File: src/rtl/writeback_stage.sv
// Writeback stage: buffers completed instructions in a small FIFO and retires
// them in program order to the register-file write port, stalling loads until data arrives.
module writeback_stage #(
  parameter int DATA_W = 32,
  parameter int ADDR_W = 5,
  parameter int DEPTH  = 2
) (
  input  logic              clk,
  input  logic              reset,
  input  logic              ex_valid,
  output logic              ex_ready,
  input  logic [ADDR_W-1:0] ex_rd,
  input  logic [DATA_W-1:0] ex_result,
  input  logic              ex_reg_write,
  input  logic              ex_is_load,
  input  logic              mem_valid,
  input  logic [DATA_W-1:0] mem_data,
  output logic              rf_we,
  output logic [ADDR_W-1:0] rf_waddr,
  output logic [DATA_W-1:0] rf_wdata,
  output logic              busy,
  output logic [31:0]       retired_count
);
  localparam int PTR_W = $clog2(DEPTH);
  localparam int CNT_W = $clog2(DEPTH) + 1;

  typedef enum logic {RUN = 1'b0, WAIT_MEM = 1'b1} state_t;

  state_t            state_reg, state_next;
  logic [ADDR_W-1:0] rd_mem     [DEPTH];
  logic [DATA_W-1:0] result_mem [DEPTH];
  logic              we_mem     [DEPTH];
  logic              load_mem   [DEPTH];
  logic [PTR_W-1:0]  wr_ptr_reg, rd_ptr_reg;
  logic [CNT_W-1:0]  count_reg;
  logic [31:0]       retired_count_reg;
  logic              rf_we_reg;
  logic [ADDR_W-1:0] rf_waddr_reg;
  logic [DATA_W-1:0] rf_wdata_reg;

  logic              push, pop, head_load, fifo_nonempty, wb_we;
  logic [DATA_W-1:0] wb_data;

  // Readiness comes only from the registered count; a same-cycle pop does not help.
  assign ex_ready      = (count_reg < CNT_W'(DEPTH));
  assign push          = ex_valid && ex_ready;
  assign fifo_nonempty = (count_reg != '0);
  assign head_load     = load_mem[rd_ptr_reg];

  always_ff @(posedge clk) begin
    if (reset) state_reg <= RUN;
    else       state_reg <= state_next;
  end

  always_comb begin
    state_next = state_reg;
    case (state_reg)
      RUN:      if (fifo_nonempty && head_load) state_next = WAIT_MEM;
      WAIT_MEM: if (mem_valid) state_next = RUN;
      default:  state_next = RUN;
    endcase
  end

  always_comb begin
    pop     = 1'b0;
    wb_data = result_mem[rd_ptr_reg];
    case (state_reg)
      RUN:      pop = fifo_nonempty && !head_load;
      WAIT_MEM: begin
        pop     = mem_valid;
        wb_data = mem_data;
      end
      default:  pop = 1'b0;
    endcase
  end

  // Entries to r0 or without reg_write still retire, they just never write.
  assign wb_we = pop && we_mem[rd_ptr_reg] && (rd_mem[rd_ptr_reg] != '0);

  generate
    for (genvar gi = 0; gi < DEPTH; gi++) begin : g_entry
      always_ff @(posedge clk) begin
        if (push && (wr_ptr_reg == PTR_W'(gi))) begin
          rd_mem[gi]     <= ex_rd;
          result_mem[gi] <= ex_result;
          we_mem[gi]     <= ex_reg_write;
          load_mem[gi]   <= ex_is_load;
        end
      end
    end
  endgenerate

  always_ff @(posedge clk) begin
    if (reset) begin
      wr_ptr_reg <= '0;
      rd_ptr_reg <= '0;
      count_reg  <= '0;
    end else begin
      if (push) wr_ptr_reg <= wr_ptr_reg + PTR_W'(1);
      if (pop)  rd_ptr_reg <= rd_ptr_reg + PTR_W'(1);
      case ({push, pop})
        2'b10:   count_reg <= count_reg + CNT_W'(1);
        2'b01:   count_reg <= count_reg - CNT_W'(1);
        default: count_reg <= count_reg;
      endcase
    end
  end

  always_ff @(posedge clk) begin
    if (reset) begin
      rf_we_reg         <= 1'b0;
      rf_waddr_reg      <= '0;
      rf_wdata_reg      <= '0;
      retired_count_reg <= '0;
    end else begin
      rf_we_reg <= wb_we;
      if (wb_we) begin
        rf_waddr_reg <= rd_mem[rd_ptr_reg];
        rf_wdata_reg <= wb_data;
      end
      if (pop) retired_count_reg <= retired_count_reg + 32'd1;
    end
  end

  assign rf_we         = rf_we_reg;
  assign rf_waddr      = rf_waddr_reg;
  assign rf_wdata      = rf_wdata_reg;
  assign retired_count = retired_count_reg;
  assign busy          = fifo_nonempty || (state_reg == WAIT_MEM);
endmodule

File: config.mk
export PLATFORM = ihp-sg13g2
export DESIGN_NAME = writeback_stage
export DESIGN_NICKNAME = d
export VERILOG_FILES = /design/src/rtl/writeback_stage.sv
export SDC_FILE = /design/constraint.sdc
export NUM_CORES = 1
export LEC_CHECK = 0
export ABC_AREA = 1
export BUFFER_PORTS_ARGS = -buffer_cell sg13g2_buf_2
export CAP_MARGIN = 0
export CORE_UTILIZATION = 25
export DETAILED_ROUTE_END_ITERATION = 6
export GPL_TIMING_DRIVEN = 0
export PLACE_DENSITY = 0.48
export SLEW_MARGIN = 20
export SYNTH_ARGS = -nofsm -noshare
export SYNTH_HDL_FRONTEND = slang
export SYNTH_SLANG_ARGS = --single-unit
File: constraint.sdc
create_clock -name clk -period 2 [get_ports clk]
set_input_delay 0.2 -clock clk [delete_from_list [all_inputs] [get_ports clk]]
set_output_delay 0.2 -clock clk [all_outputs]
set_load 0.01 [all_outputs]
==> impl_metrics.ini, run 1 <==
[outcome]
outcome = finished with violations
violations = max-fanout violations

[global_route]
top_usage_layer = Metal2
global_route.usage.metal2_pct = 15.4
use_metal4_pct = 0
first_global_vias = 6484
antenna_found_initial = 0
grt_util_all_layers_pct = 6.32
largest_net_degree_at_the_start_of_global_routing = 17
globalRouteOverflowTotal = 0
grt_pass1_wl_um = 48500
groute.layer.metal3.usage_pct = 10.4

[die]
io-pin-count = 147
die_width_um = 263
die_h_um = 263
core_um2 = 51700
die-area_um2 = 69400
floorplan.rows = 60
initial_core_util_pct = 25.2
nWellTaps = 0

[cts]
post_cts_setup_repair_buffer_count = 0
cts_tree = built
number_of_buffers_inserted_during_clock_tree_synthesis = 49
clock-sinks = 154
cts.clk_slew.worst_paths_ns = 0.03
clk-insertion-delay-late_ns = 0.37
clock_path_buffers = 3
clock_tree.root_cell = sg13g2_buf_8
htree_num_levels = 5

[route]
viasPerCell = 5.12
wl_per_cell_um = 27.5
routed_wirelength_um = 32900
dr.first_iter.drc_count = 210
drt.antenna.violating_nets = 0
drc = 0
routed-via-count = 6124
detailedRoute.firstPassIterationCount = 4

[critical_path]
worstReg2RegEnd = rf_wdata[29]
timing.critical_path.from_type = flop
criticalPathCategory = reg -> reg
worst_path_max_delay_cell = sg13g2_or4_1
setup.reg_to_reg.worst_slack_ns = 0.19
reg2reg_depth = 11
cp.buffers_inverters = 6
critical_path.top_delay_family = buffers and inverters
critPathMaxStageDelay_ns = 0.21
arrival_ns = 2.06
crit_required_ns = 2.25
worstSetupPathDepth = 11
worst_setup_path_endpoint = rf_wdata[29]
end_kind = flop
timing.critical_path.cells = buf_1 > buf_4 > mux2_1 > or4_1 > o21ai_1 > buf_2 > buf_4 > buf_1 > buf_2 > a21oi_1 > nor2_1
crit_fanout = 8

[timing]
slew_viol_final = 0
fanout_violations = 1
worst_slew_margin_rel_pct = 87.8
final-hold-violation-count = 0
postLayoutSetupSlackWorst_ns = 0.190
grt_setup_unrepaired = no
report.final.setup_viol = 0
worst_pin_slew_ns = 0.306
post_route_clock_skew_ns = 0.00470
achievable_clock_frequency_mhz = 552
layout_worst_path_cycle_share_pct = 90.5
finalWorstPathRequiredPeriod_ns = 1.81

[placed_design]
io_buffers = 145
pre_cts_slack_ns = -0.282
placed_area_um2 = 15800
gp_congestion = 0.479
detailed_place_hpwl_um = 25900

[power]
max_ir_drop_vdd_mv = 17.2
static-leakage-power_uw = 2.21
powerDensity_nw_per_um2 = 654
totalPowerFinal_uw = 11400

[run]
drv_cap = 0

[finish]
post-route-cell-area_um2 = 17400
largest_reg_flops = 64
layout-area-overhead-vs-synth_pct = 33.6
layout-drive-gt1-share_pct = 19.4
most_frequent_standard_cell_in_the_layout_excluding_fill_and_tap_cells = sg13g2_nand2_1
final_cell_mix = 175 x sg13g2_nand2_1, 157 x sg13g2_buf_2, 154 x sg13g2_dfrbpq_1, 154 x sg13g2_tiehi, 88 x sg13g2_o21ai_1
final_nets = 1268
antenna_cells_inserted = 0
num-fill-cells = 3483

[synth]
synth-seq-area-share_pct = 57.9
synth_area_per_cell_um2 = 16.3
yosys_warnings = 1
netlist_instances = 798
synthFlopType = sg13g2_dfrbpq_1
mappedNetlistArea_um2 = 13000
number_of_different_library_cells_in_the_post_synthesis_netlist = 29
ys_ff_latch = 154

[worst_hold_path]
hold_start = ex_result[12]
min_path_type = in -> reg
synthesized netlist by cell type, types with 5 or more instances:
library cell	instances	area, um2
sg13g2_nor2_1	64	464
sg13g2_nor2b_2	5	63.5
sg13g2_dfrbpq_1	154	7540
sg13g2_inv_1	77	419
sg13g2_nand2_2	7	76.2
sg13g2_nand2_1	175	1270
sg13g2_nor3_1	23	209
sg13g2_buf_2	5	45.4
sg13g2_buf_1	40	290
sg13g2_mux2_1	36	653
sg13g2_nand4_1	6	65.3
sg13g2_o21ai_1	88	798
sg13g2_nand2b_1	7	63.5
sg13g2_a21oi_1	82	744
routing by layer:
metal	part of all wire (%)	vias to the layer above	routed length (um)
Metal2	54	2717	17800
Metal5	0	-	0
Metal4	0.65	0	214
Metal3	45	44	15000
Metal1	-	3363	-
per-stage QoR:
stage / instances / TNS [ns] / utilization, % / hold WS (ns)
after CTS: 1197 / 0 / 33.6 / 0.00140
final: 1197 / 0 / 33.7 / 0.0259
after detailed placement: 1138 / -7.98 / 30.5 / 0.281
after floorplan: 951 / 0 / - / 0.263
after global routing: 1197 / 0 / 33.7 / 0.00445
after global placement: 1096 / 0 / 29.9 / 0.277
cells by family (layout without fill, tap and decap cells):
family,after synthesis,after routing,synth area share (%)
buffers and inverters,124,370,5.96
multiplexers,36,36,5.01
other,1,154,0.0557
flip-flops,154,154,57.9
XOR/XNOR,2,2,0.223
AND/OR/NAND/NOR,309,309,18.9
AO/OA/AOI/OAI,172,172,12.0
cell type report:
type	instances	area [um2]	share of cell area, %
Inverter	78	428	2.46
Tie cell	154	1120	6.42
Clock inverter	6	32.7	0.188
Buffer	46	352	2.02
Multi-Input combinational cell	519	4720	27.1
Sequential cell	154	7540	43.3
Timing Repair Buffer	191	1720	9.87
Clock buffer	49	1500	8.64
what timing repair did:
item	4_1_cts	5_1_grt
hold endpoints to repair	4	0
setup endpoints to repair	35	34
hold buffers	4	0
gates resized for setup	8	7
how the worst min path moves through the flow:
stage / to / slack, ns / cells past startpoint
2_1_floorplan: flop / 0.26 / 1
3_3_place_gp: result_mem[0][20] / 0.28 / 2
3_5_place_dp: result_mem[0][29] / 0.28 / 2
4_1_cts: result_mem[0][26] / 0.001 / 3
5_1_grt: result_mem[0][30] / 0.004 / 3
6_report: result_mem[1][12] / 0.03 / 3
worst min-delay path: stages:
cell and delay (ns):
sg13g2_buf_2 0.06, sg13g2_inv_1 0.05, sg13g2_o21ai_1 0.06
power by group:
part           internal [uW]  switching (uW)
Combinational            965            1350
Sequential              5340             271
Clock                   2380            1080
Power figures use the tool's default switching activity.
==> inputs of run 2 (changes only) <==
--- a/config.mk
+++ b/config.mk
@@ -5,9 +5,9 @@
 export SDC_FILE = /design/constraint.sdc
 export NUM_CORES = 1
 export LEC_CHECK = 0
-export ABC_AREA = 1
 export BUFFER_PORTS_ARGS = -buffer_cell sg13g2_buf_2
 export CAP_MARGIN = 0
+export CORE_MARGIN = 35
 export CORE_UTILIZATION = 25
 export DETAILED_ROUTE_END_ITERATION = 6
 export GPL_TIMING_DRIVEN = 0
==> impl_metrics.ini, run 2 <==
[finish]
most_frequent_standard_cell_in_the_layout_excluding_fill_and_tap_cells = sg13g2_buf_2
largest_reg_flops = 64
antenna_cells_inserted = 0
num-fill-cells = 3535
final_util_pct = 34.2
final_cell_mix = 163 x sg13g2_buf_2, 154 x sg13g2_dfrbpq_1, 154 x sg13g2_tiehi
layout.area.seq_um2 = 7540
multiInputGateArea_um2 = 5570
layout-area-overhead-vs-synth_pct = 33.9
layout-drive-gt1-share_pct = 21.8
final_nets = 1228

[route]
drt.antenna.violating_nets = 0
metal4WireLength_um = 477
dr.first_iter.drc_count = 253
viasPerCell = 5.38
detailedRoute.firstPassIterationCount = 4
length_of_routed_metal3_wiring_um = 18100
routed_wirelength_um = 38500
top_layer_in_use = Metal4
wl_per_cell_um = 33.2
drc = 0
wl_metal2_um = 19900
routed-via-count = 6222

[placed_design]
io_buffers = 145
gp_congestion = 0.509
detailed_place_hpwl_um = 31000

[cts]
number_of_buffers_inserted_during_clock_tree_synthesis = 49
clock-sinks = 154
htree_num_levels = 5
cts_tree = built
cts.clk_slew.worst_paths_ns = 0.03
clock_path_buffers = 3
clk-insertion-delay-late_ns = 0.37
post_cts_setup_repair_buffer_count = 0
clock_tree.root_cell = sg13g2_buf_8

[timing]
fanout_violations = 1
slew_viol_final = 0
achievable_clock_frequency_mhz = 551
finalWorstPathRequiredPeriod_ns = 1.81
report.final.setup_viol = 0
grt_setup_unrepaired = no
post_route_clock_skew_ns = 0.00557
worst_slew_margin_rel_pct = 86.6
final-hold-violation-count = 0
worst_pin_slew_ns = 0.336
layout_worst_path_cycle_share_pct = 90.7

[synth]
yosys_warnings = 1
post_synth_and_or_nand_nor_area_fraction_pct = 15.3
ys_ff_latch = 154
number_of_different_library_cells_in_the_post_synthesis_netlist = 32
synth.mux.area_fraction_pct = 13.1
synth_top_cells_by_area = sg13g2_dfrbpq_1 54%, sg13g2_mux2_1 13%, sg13g2_o21ai_1 5.5%
synth.top_cell.area_share_pct = 54.4
synth.most_common_cell = sg13g2_dfrbpq_1
synthFlopType = sg13g2_dfrbpq_1
synth-seq-area-share_pct = 54.4
mappedNetlistArea_um2 = 13900
synthXorXnorAreaFrac_pct = 0.733
netlist_instances = 730
synth_area_per_cell_um2 = 19.0
synth_comb_area_leader = simple AND/OR/NAND/NOR gates
netlist_top_cells_count = 154 x sg13g2_dfrbpq_1, 99 x sg13g2_mux2_1, 84 x sg13g2_o21ai_1
synth_compound_gate_area_share_pct = 11.0
netlist.top_cell.by_area = sg13g2_dfrbpq_1

[global_route]
largest_net_degree_at_the_start_of_global_routing = 17
grt_pass1_wl_um = 55000
globalRouteOverflowTotal = 0
antenna_found_initial = 0
first_global_vias = 6780
grt_util_all_layers_pct = 5.39

[power]
powerDensity_nw_per_um2 = 618
power.share.combinational_pct = 20.9
pwr-share-seq_pct = 48.6
static-leakage-power_uw = 2.33
p_sw_uw = 2680
max_ir_drop_vdd_mv = 10.9
totalPowerFinal_uw = 11500
clock_power_share_pct = 30.5
netSwitchingFraction_pct = 23.4
internal_power_uw = 8790

[critical_path]
end_kind = flop
criticalPathCategory = reg -> reg
timing.critical_path.from_type = flop
worstReg2RegEnd = rf_wdata[28]
arrival_ns = 2.05
crit_required_ns = 2.24
setup.reg_to_reg.worst_slack_ns = 0.19
reg2reg_depth = 10
crit_fanout = 8

[outcome]
outcome = finished with violations
violations = max-fanout violations

[run]
drv_cap = 0

[die]
die_h_um = 306
initial_core_util_pct = 25.6
floorplan.rows = 61
core_um2 = 54200
die_width_um = 306
die-area_um2 = 93400
io-pin-count = 147
nWellTaps = 0

[worst_hold_path]
min_delay_worst_endpoint = rd_mem[0][3]
whs_path_depth = 2
min_path_type = in -> reg
hold_start = ex_rd[3]
-- run 2: cell types whose count changed after synthesis, sizes merged, moves of 4 or more --
cell / before / now
or3: 0 / 9
nand3: 4 / 38
buf: 46 / 60
nor4: 3 / 11
or4: 1 / 7
mux2: 36 / 100
nor3: 25 / 20
inv: 78 / 16
nor2: 68 / 39
nand2b: 8 / 1
o21ai: 88 / 84
nand2: 182 / 51
nor2b: 8 / 43
-- run 2: power by group through the flow --
stage | Combinational [uW] | Sequential (uW) | Clock, uW
floorplan | 1510 | 5560 | 0
global placement | 2260 | 5600 | 0
detailed placement | 2400 | 5620 | 0
CTS | 2430 | 5580 | 3570
global route | 2670 | 5640 | 3720
finish | 2400 | 5570 | 3500
-- run 2: what timing repair did --
item,4_1_cts,5_1_grt
resized for setup,2,2
endpoints found under the hold margin,10,15
hold buffers,8,13
setup endpoints to repair,24,19
-- run 2: metal layers --
| layer | vias to the layer above | global-route usage, % |
|---|---|---|
| Metal1 | 3374 | - |
| Metal2 | 2788 | 12.5 |
| Metal3 | 60 | 9.34 |
| Metal4 | 0 | 0 |
| Metal5 | - | 0 |
-- run 2: cell type report --
| cell class | instances | share of cell area [%] |
|---|---|---|
| flip-flops and latches | 154 | 40.6 |
| multi-input cells | 499 | 30.0 |
| repair buffers | 219 | 11.0 |
| clock buffers | 49 | 8.10 |
| tie cells | 154 | 6.02 |
| plain buffers | 60 | 3.58 |
| inverters | 16 | 0.469 |
| clock inverters | 6 | 0.176 |
-- run 2: how the worst max path moves through the flow --
stage	startpoint	to	slack, ns	cells after the start
3_5_place_dp	flop	rf_wdata[17]	-0.14	10
3_3_place_gp	state_reg	busy	0.64	6
5_1_grt	flop	rf_wdata[27]	0.002	10
6_report	flop	rf_wdata[28]	0.19	10
2_1_floorplan	retired_count[3]	retired_count[26]	0.79	8
4_1_cts	state_reg	rf_wdata[2]	0.07	10
-- run 2: worst max-delay path, cell delays in order (launching register included) --
cell and delay [ns]:
sg13g2_dfrbpq_1 0.19, sg13g2_buf_4 0.11, sg13g2_buf_2 0.15, sg13g2_mux2_1 0.25, sg13g2_nor4_2 0.18, sg13g2_buf_8 0.12
sg13g2_buf_2 0.16, sg13g2_buf_4 0.15, sg13g2_buf_1 0.19, sg13g2_o21ai_1 0.10, sg13g2_a21oi_1 0.08
-- run 2: through the flow --
| step | std cells | setup WS [ns] | cell area, um2 | TNS [ns] | hold slack (ns) |
|---|---|---|---|---|---|
| after floorplan | 883 | 0.791 | 15000 | 0 | 0.296 |
| after global placement | 1028 | 0.638 | 16300 | 0 | 0.280 |
| after detailed placement | 1081 | -0.136 | 16700 | -1.98 | 0.286 |
| after CTS | 1144 | 0.0653 | 18400 | 0 | 0.000765 |
| after global routing | 1157 | 0.00166 | 18600 | 0 | 0.000241 |
| final | 1157 | 0.186 | 18600 | 0 | 0.0321 |
-- run 2: logic make-up after synthesis --
family	after synthesis
buffers and inverters	76
XOR/XNOR	7
multiplexers	100
AO/OA/AOI/OAI	167
AND/OR/NAND/NOR	225
other	1
flip-flops	154
==> inputs of run 3 (changes only) <==
==> constraint.sdc (replaced) <==
create_clock -name clk -period 2.2 [get_ports clk]
set_input_delay 0.22 -clock clk [delete_from_list [all_inputs] [get_ports clk]]
set_output_delay 0.22 -clock clk [all_outputs]
set_load 0.01 [all_outputs]
==> impl_metrics.ini, run 3 (synthesis gave the netlist of run 2 again) <==
[outcome]
outcome = finished with violations
violations = max-fanout violations

[critical_path]
criticalPathCategory = reg -> reg
critPathMaxStageDelay_ns = 0.23
end_kind = flop
timing.critical_path.cells = buf_4 > buf_1 > nand2b_1 > nand2_1 > o21ai_1 > buf_4 > buf_1 > buf_4 > buf_1 > o21ai_1 > a21oi_1
crit_fanout = 8
crit_required_ns = 2.43
critical_path.top_delay_family = buffers and inverters
arrival_ns = 2.20
timing.critical_path.from_type = flop
worst_path_max_delay_cell = sg13g2_buf_1
cp.buffers_inverters = 6

[die]
nWellTaps = 0
io-pin-count = 147
die_h_um = 306
initial_core_util_pct = 25.6
core_um2 = 54200
floorplan.rows = 61
die-area_um2 = 93400
die_width_um = 306

[global_route]
largest_net_degree_at_the_start_of_global_routing = 17
globalRouteOverflowTotal = 0
antenna_found_initial = 0
first_global_vias = 6740
grt_util_all_layers_pct = 5.38
grt_pass1_wl_um = 54900

[power]
static-leakage-power_uw = 2.35
internal_power_uw = 7970
netSwitchingFraction_pct = 23.4
p_sw_uw = 2440
max_ir_drop_vdd_mv = 9.88
pwr-share-seq_pct = 48.7
power.share.combinational_pct = 20.7
powerDensity_nw_per_um2 = 571
clock_power_share_pct = 30.6
totalPowerFinal_uw = 10400

[cts]
number_of_buffers_inserted_during_clock_tree_synthesis = 49
htree_num_levels = 5
cts.clk_slew.worst_paths_ns = 0.03
clock-sinks = 154
cts_tree = built
clock_tree.root_cell = sg13g2_buf_8
clock_path_buffers = 3
hold_buffers = 0
clk-insertion-delay-late_ns = 0.37

[finish]
final_nets = 1207
largest_reg_flops = 64
final_cell_mix = 160 x sg13g2_buf_2, 154 x sg13g2_dfrbpq_1, 154 x sg13g2_tiehi
layout-area-overhead-vs-synth_pct = 31.4
multiInputGateArea_um2 = 5570
stdcell_count = 1136
most_frequent_standard_cell_in_the_layout_excluding_fill_and_tap_cells = sg13g2_buf_2
layout.area.seq_um2 = 7540
num-fill-cells = 3555
post-route-cell-area_um2 = 18200
antenna_cells_inserted = 0
layout-drive-gt1-share_pct = 21.9

[route]
routed-via-count = 6151
drc = 0
detailedRoute.firstPassIterationCount = 4
metal4WireLength_um = 373
drt.antenna.violating_nets = 0
wl_metal2_um = 19900
length_of_routed_metal3_wiring_um = 18100
dr.first_iter.drc_count = 251
wl_per_cell_um = 33.8
routed_wirelength_um = 38400
viasPerCell = 5.41

[timing]
achievable_clock_frequency_mhz = 510
hold_slack_ns = 0.0457
final-hold-violation-count = 0
post_route_clock_skew_ns = 0.00470
report.final.setup_viol = 0
slew_viol_final = 0
worst_slew_margin_rel_pct = 86.3
finalWorstPathRequiredPeriod_ns = 1.96
grt_setup_unrepaired = no
worst_pin_slew_ns = 0.344
layout_worst_path_cycle_share_pct = 89.2
post_route_setup_tns_ns = 0
fanout_violations = 1

[placed_design]
detailed_place_hpwl_um = 31000
placed_area_um2 = 16700
placed_cells = 1081
gp_congestion = 0.509
io_buffers = 145

[run]
drv_cap = 0

[worst_hold_path]
min_path_type = in -> reg
## run 3: cell types whose count changed in the layout (fill, tap and decap cells not counted)
cell,delta
sg13g2_dlygate4sd3_1,-21
sg13g2_buf_2,-3
sg13g2_buf_1,+3
## run 3: power by group through the flow
stage	sequential, uW	clock (uW)	combinational, uW
2_1_floorplan	5060	0	1370
3_3_place_gp	5090	0	2060
3_5_place_dp	5100	0	2180
4_1_cts	5070	3250	2200
5_1_grt	5120	3380	2400
6_report	5070	3190	2150
## run 3: path summary, 6_finish.rpt
check                       to  cells after the start  slack [ns]     startpoint
max                rf_wdata[1]                     11        0.24           flop
min          result_mem[0][27]                      2        0.05  ex_result[27]
max reg2reg        rf_wdata[1]                     11        0.24           flop
min reg2reg        rf_waddr[3]                      2        0.30    rf_waddr[3]
## run 3: through the flow
stage	setup slack (ns)	util, %
finish	0.238	33.6
global route	0.0353	33.6
CTS	0.0442	33.6
detailed placement	0.0636	30.8
global placement	0.818	30.1
floorplan	0.991	-
## run 3: per-layer routing
layer | global-route usage [%] | vias up | part of all wire, %
Metal5 | 0 | - | 0
Metal4 | 0 | 0 | 0.97
Metal3 | 9.35 | 59 | 47
Metal2 | 12.5 | 2761 | 52
Metal1 | - | 3331 | -
## run 3: final cells by class
cell class                      instances  share of cell area (%)
Buffer                                 60                    3.64
Tie cell                              154                    6.13
Timing Repair Buffer                  198                    9.34
Inverter                               16                   0.478
Clock buffer                           49                    8.26
Sequential cell                       154                    41.4
Multi-Input combinational cell        499                    30.6
Clock inverter                          6                   0.179
## run 3: repair_timing
action,in CTS,in global routing
resized for setup,0,1
endpoints found under the hold margin,0,0
setup buffers,0,0
endpoints found under the setup margin,0,21
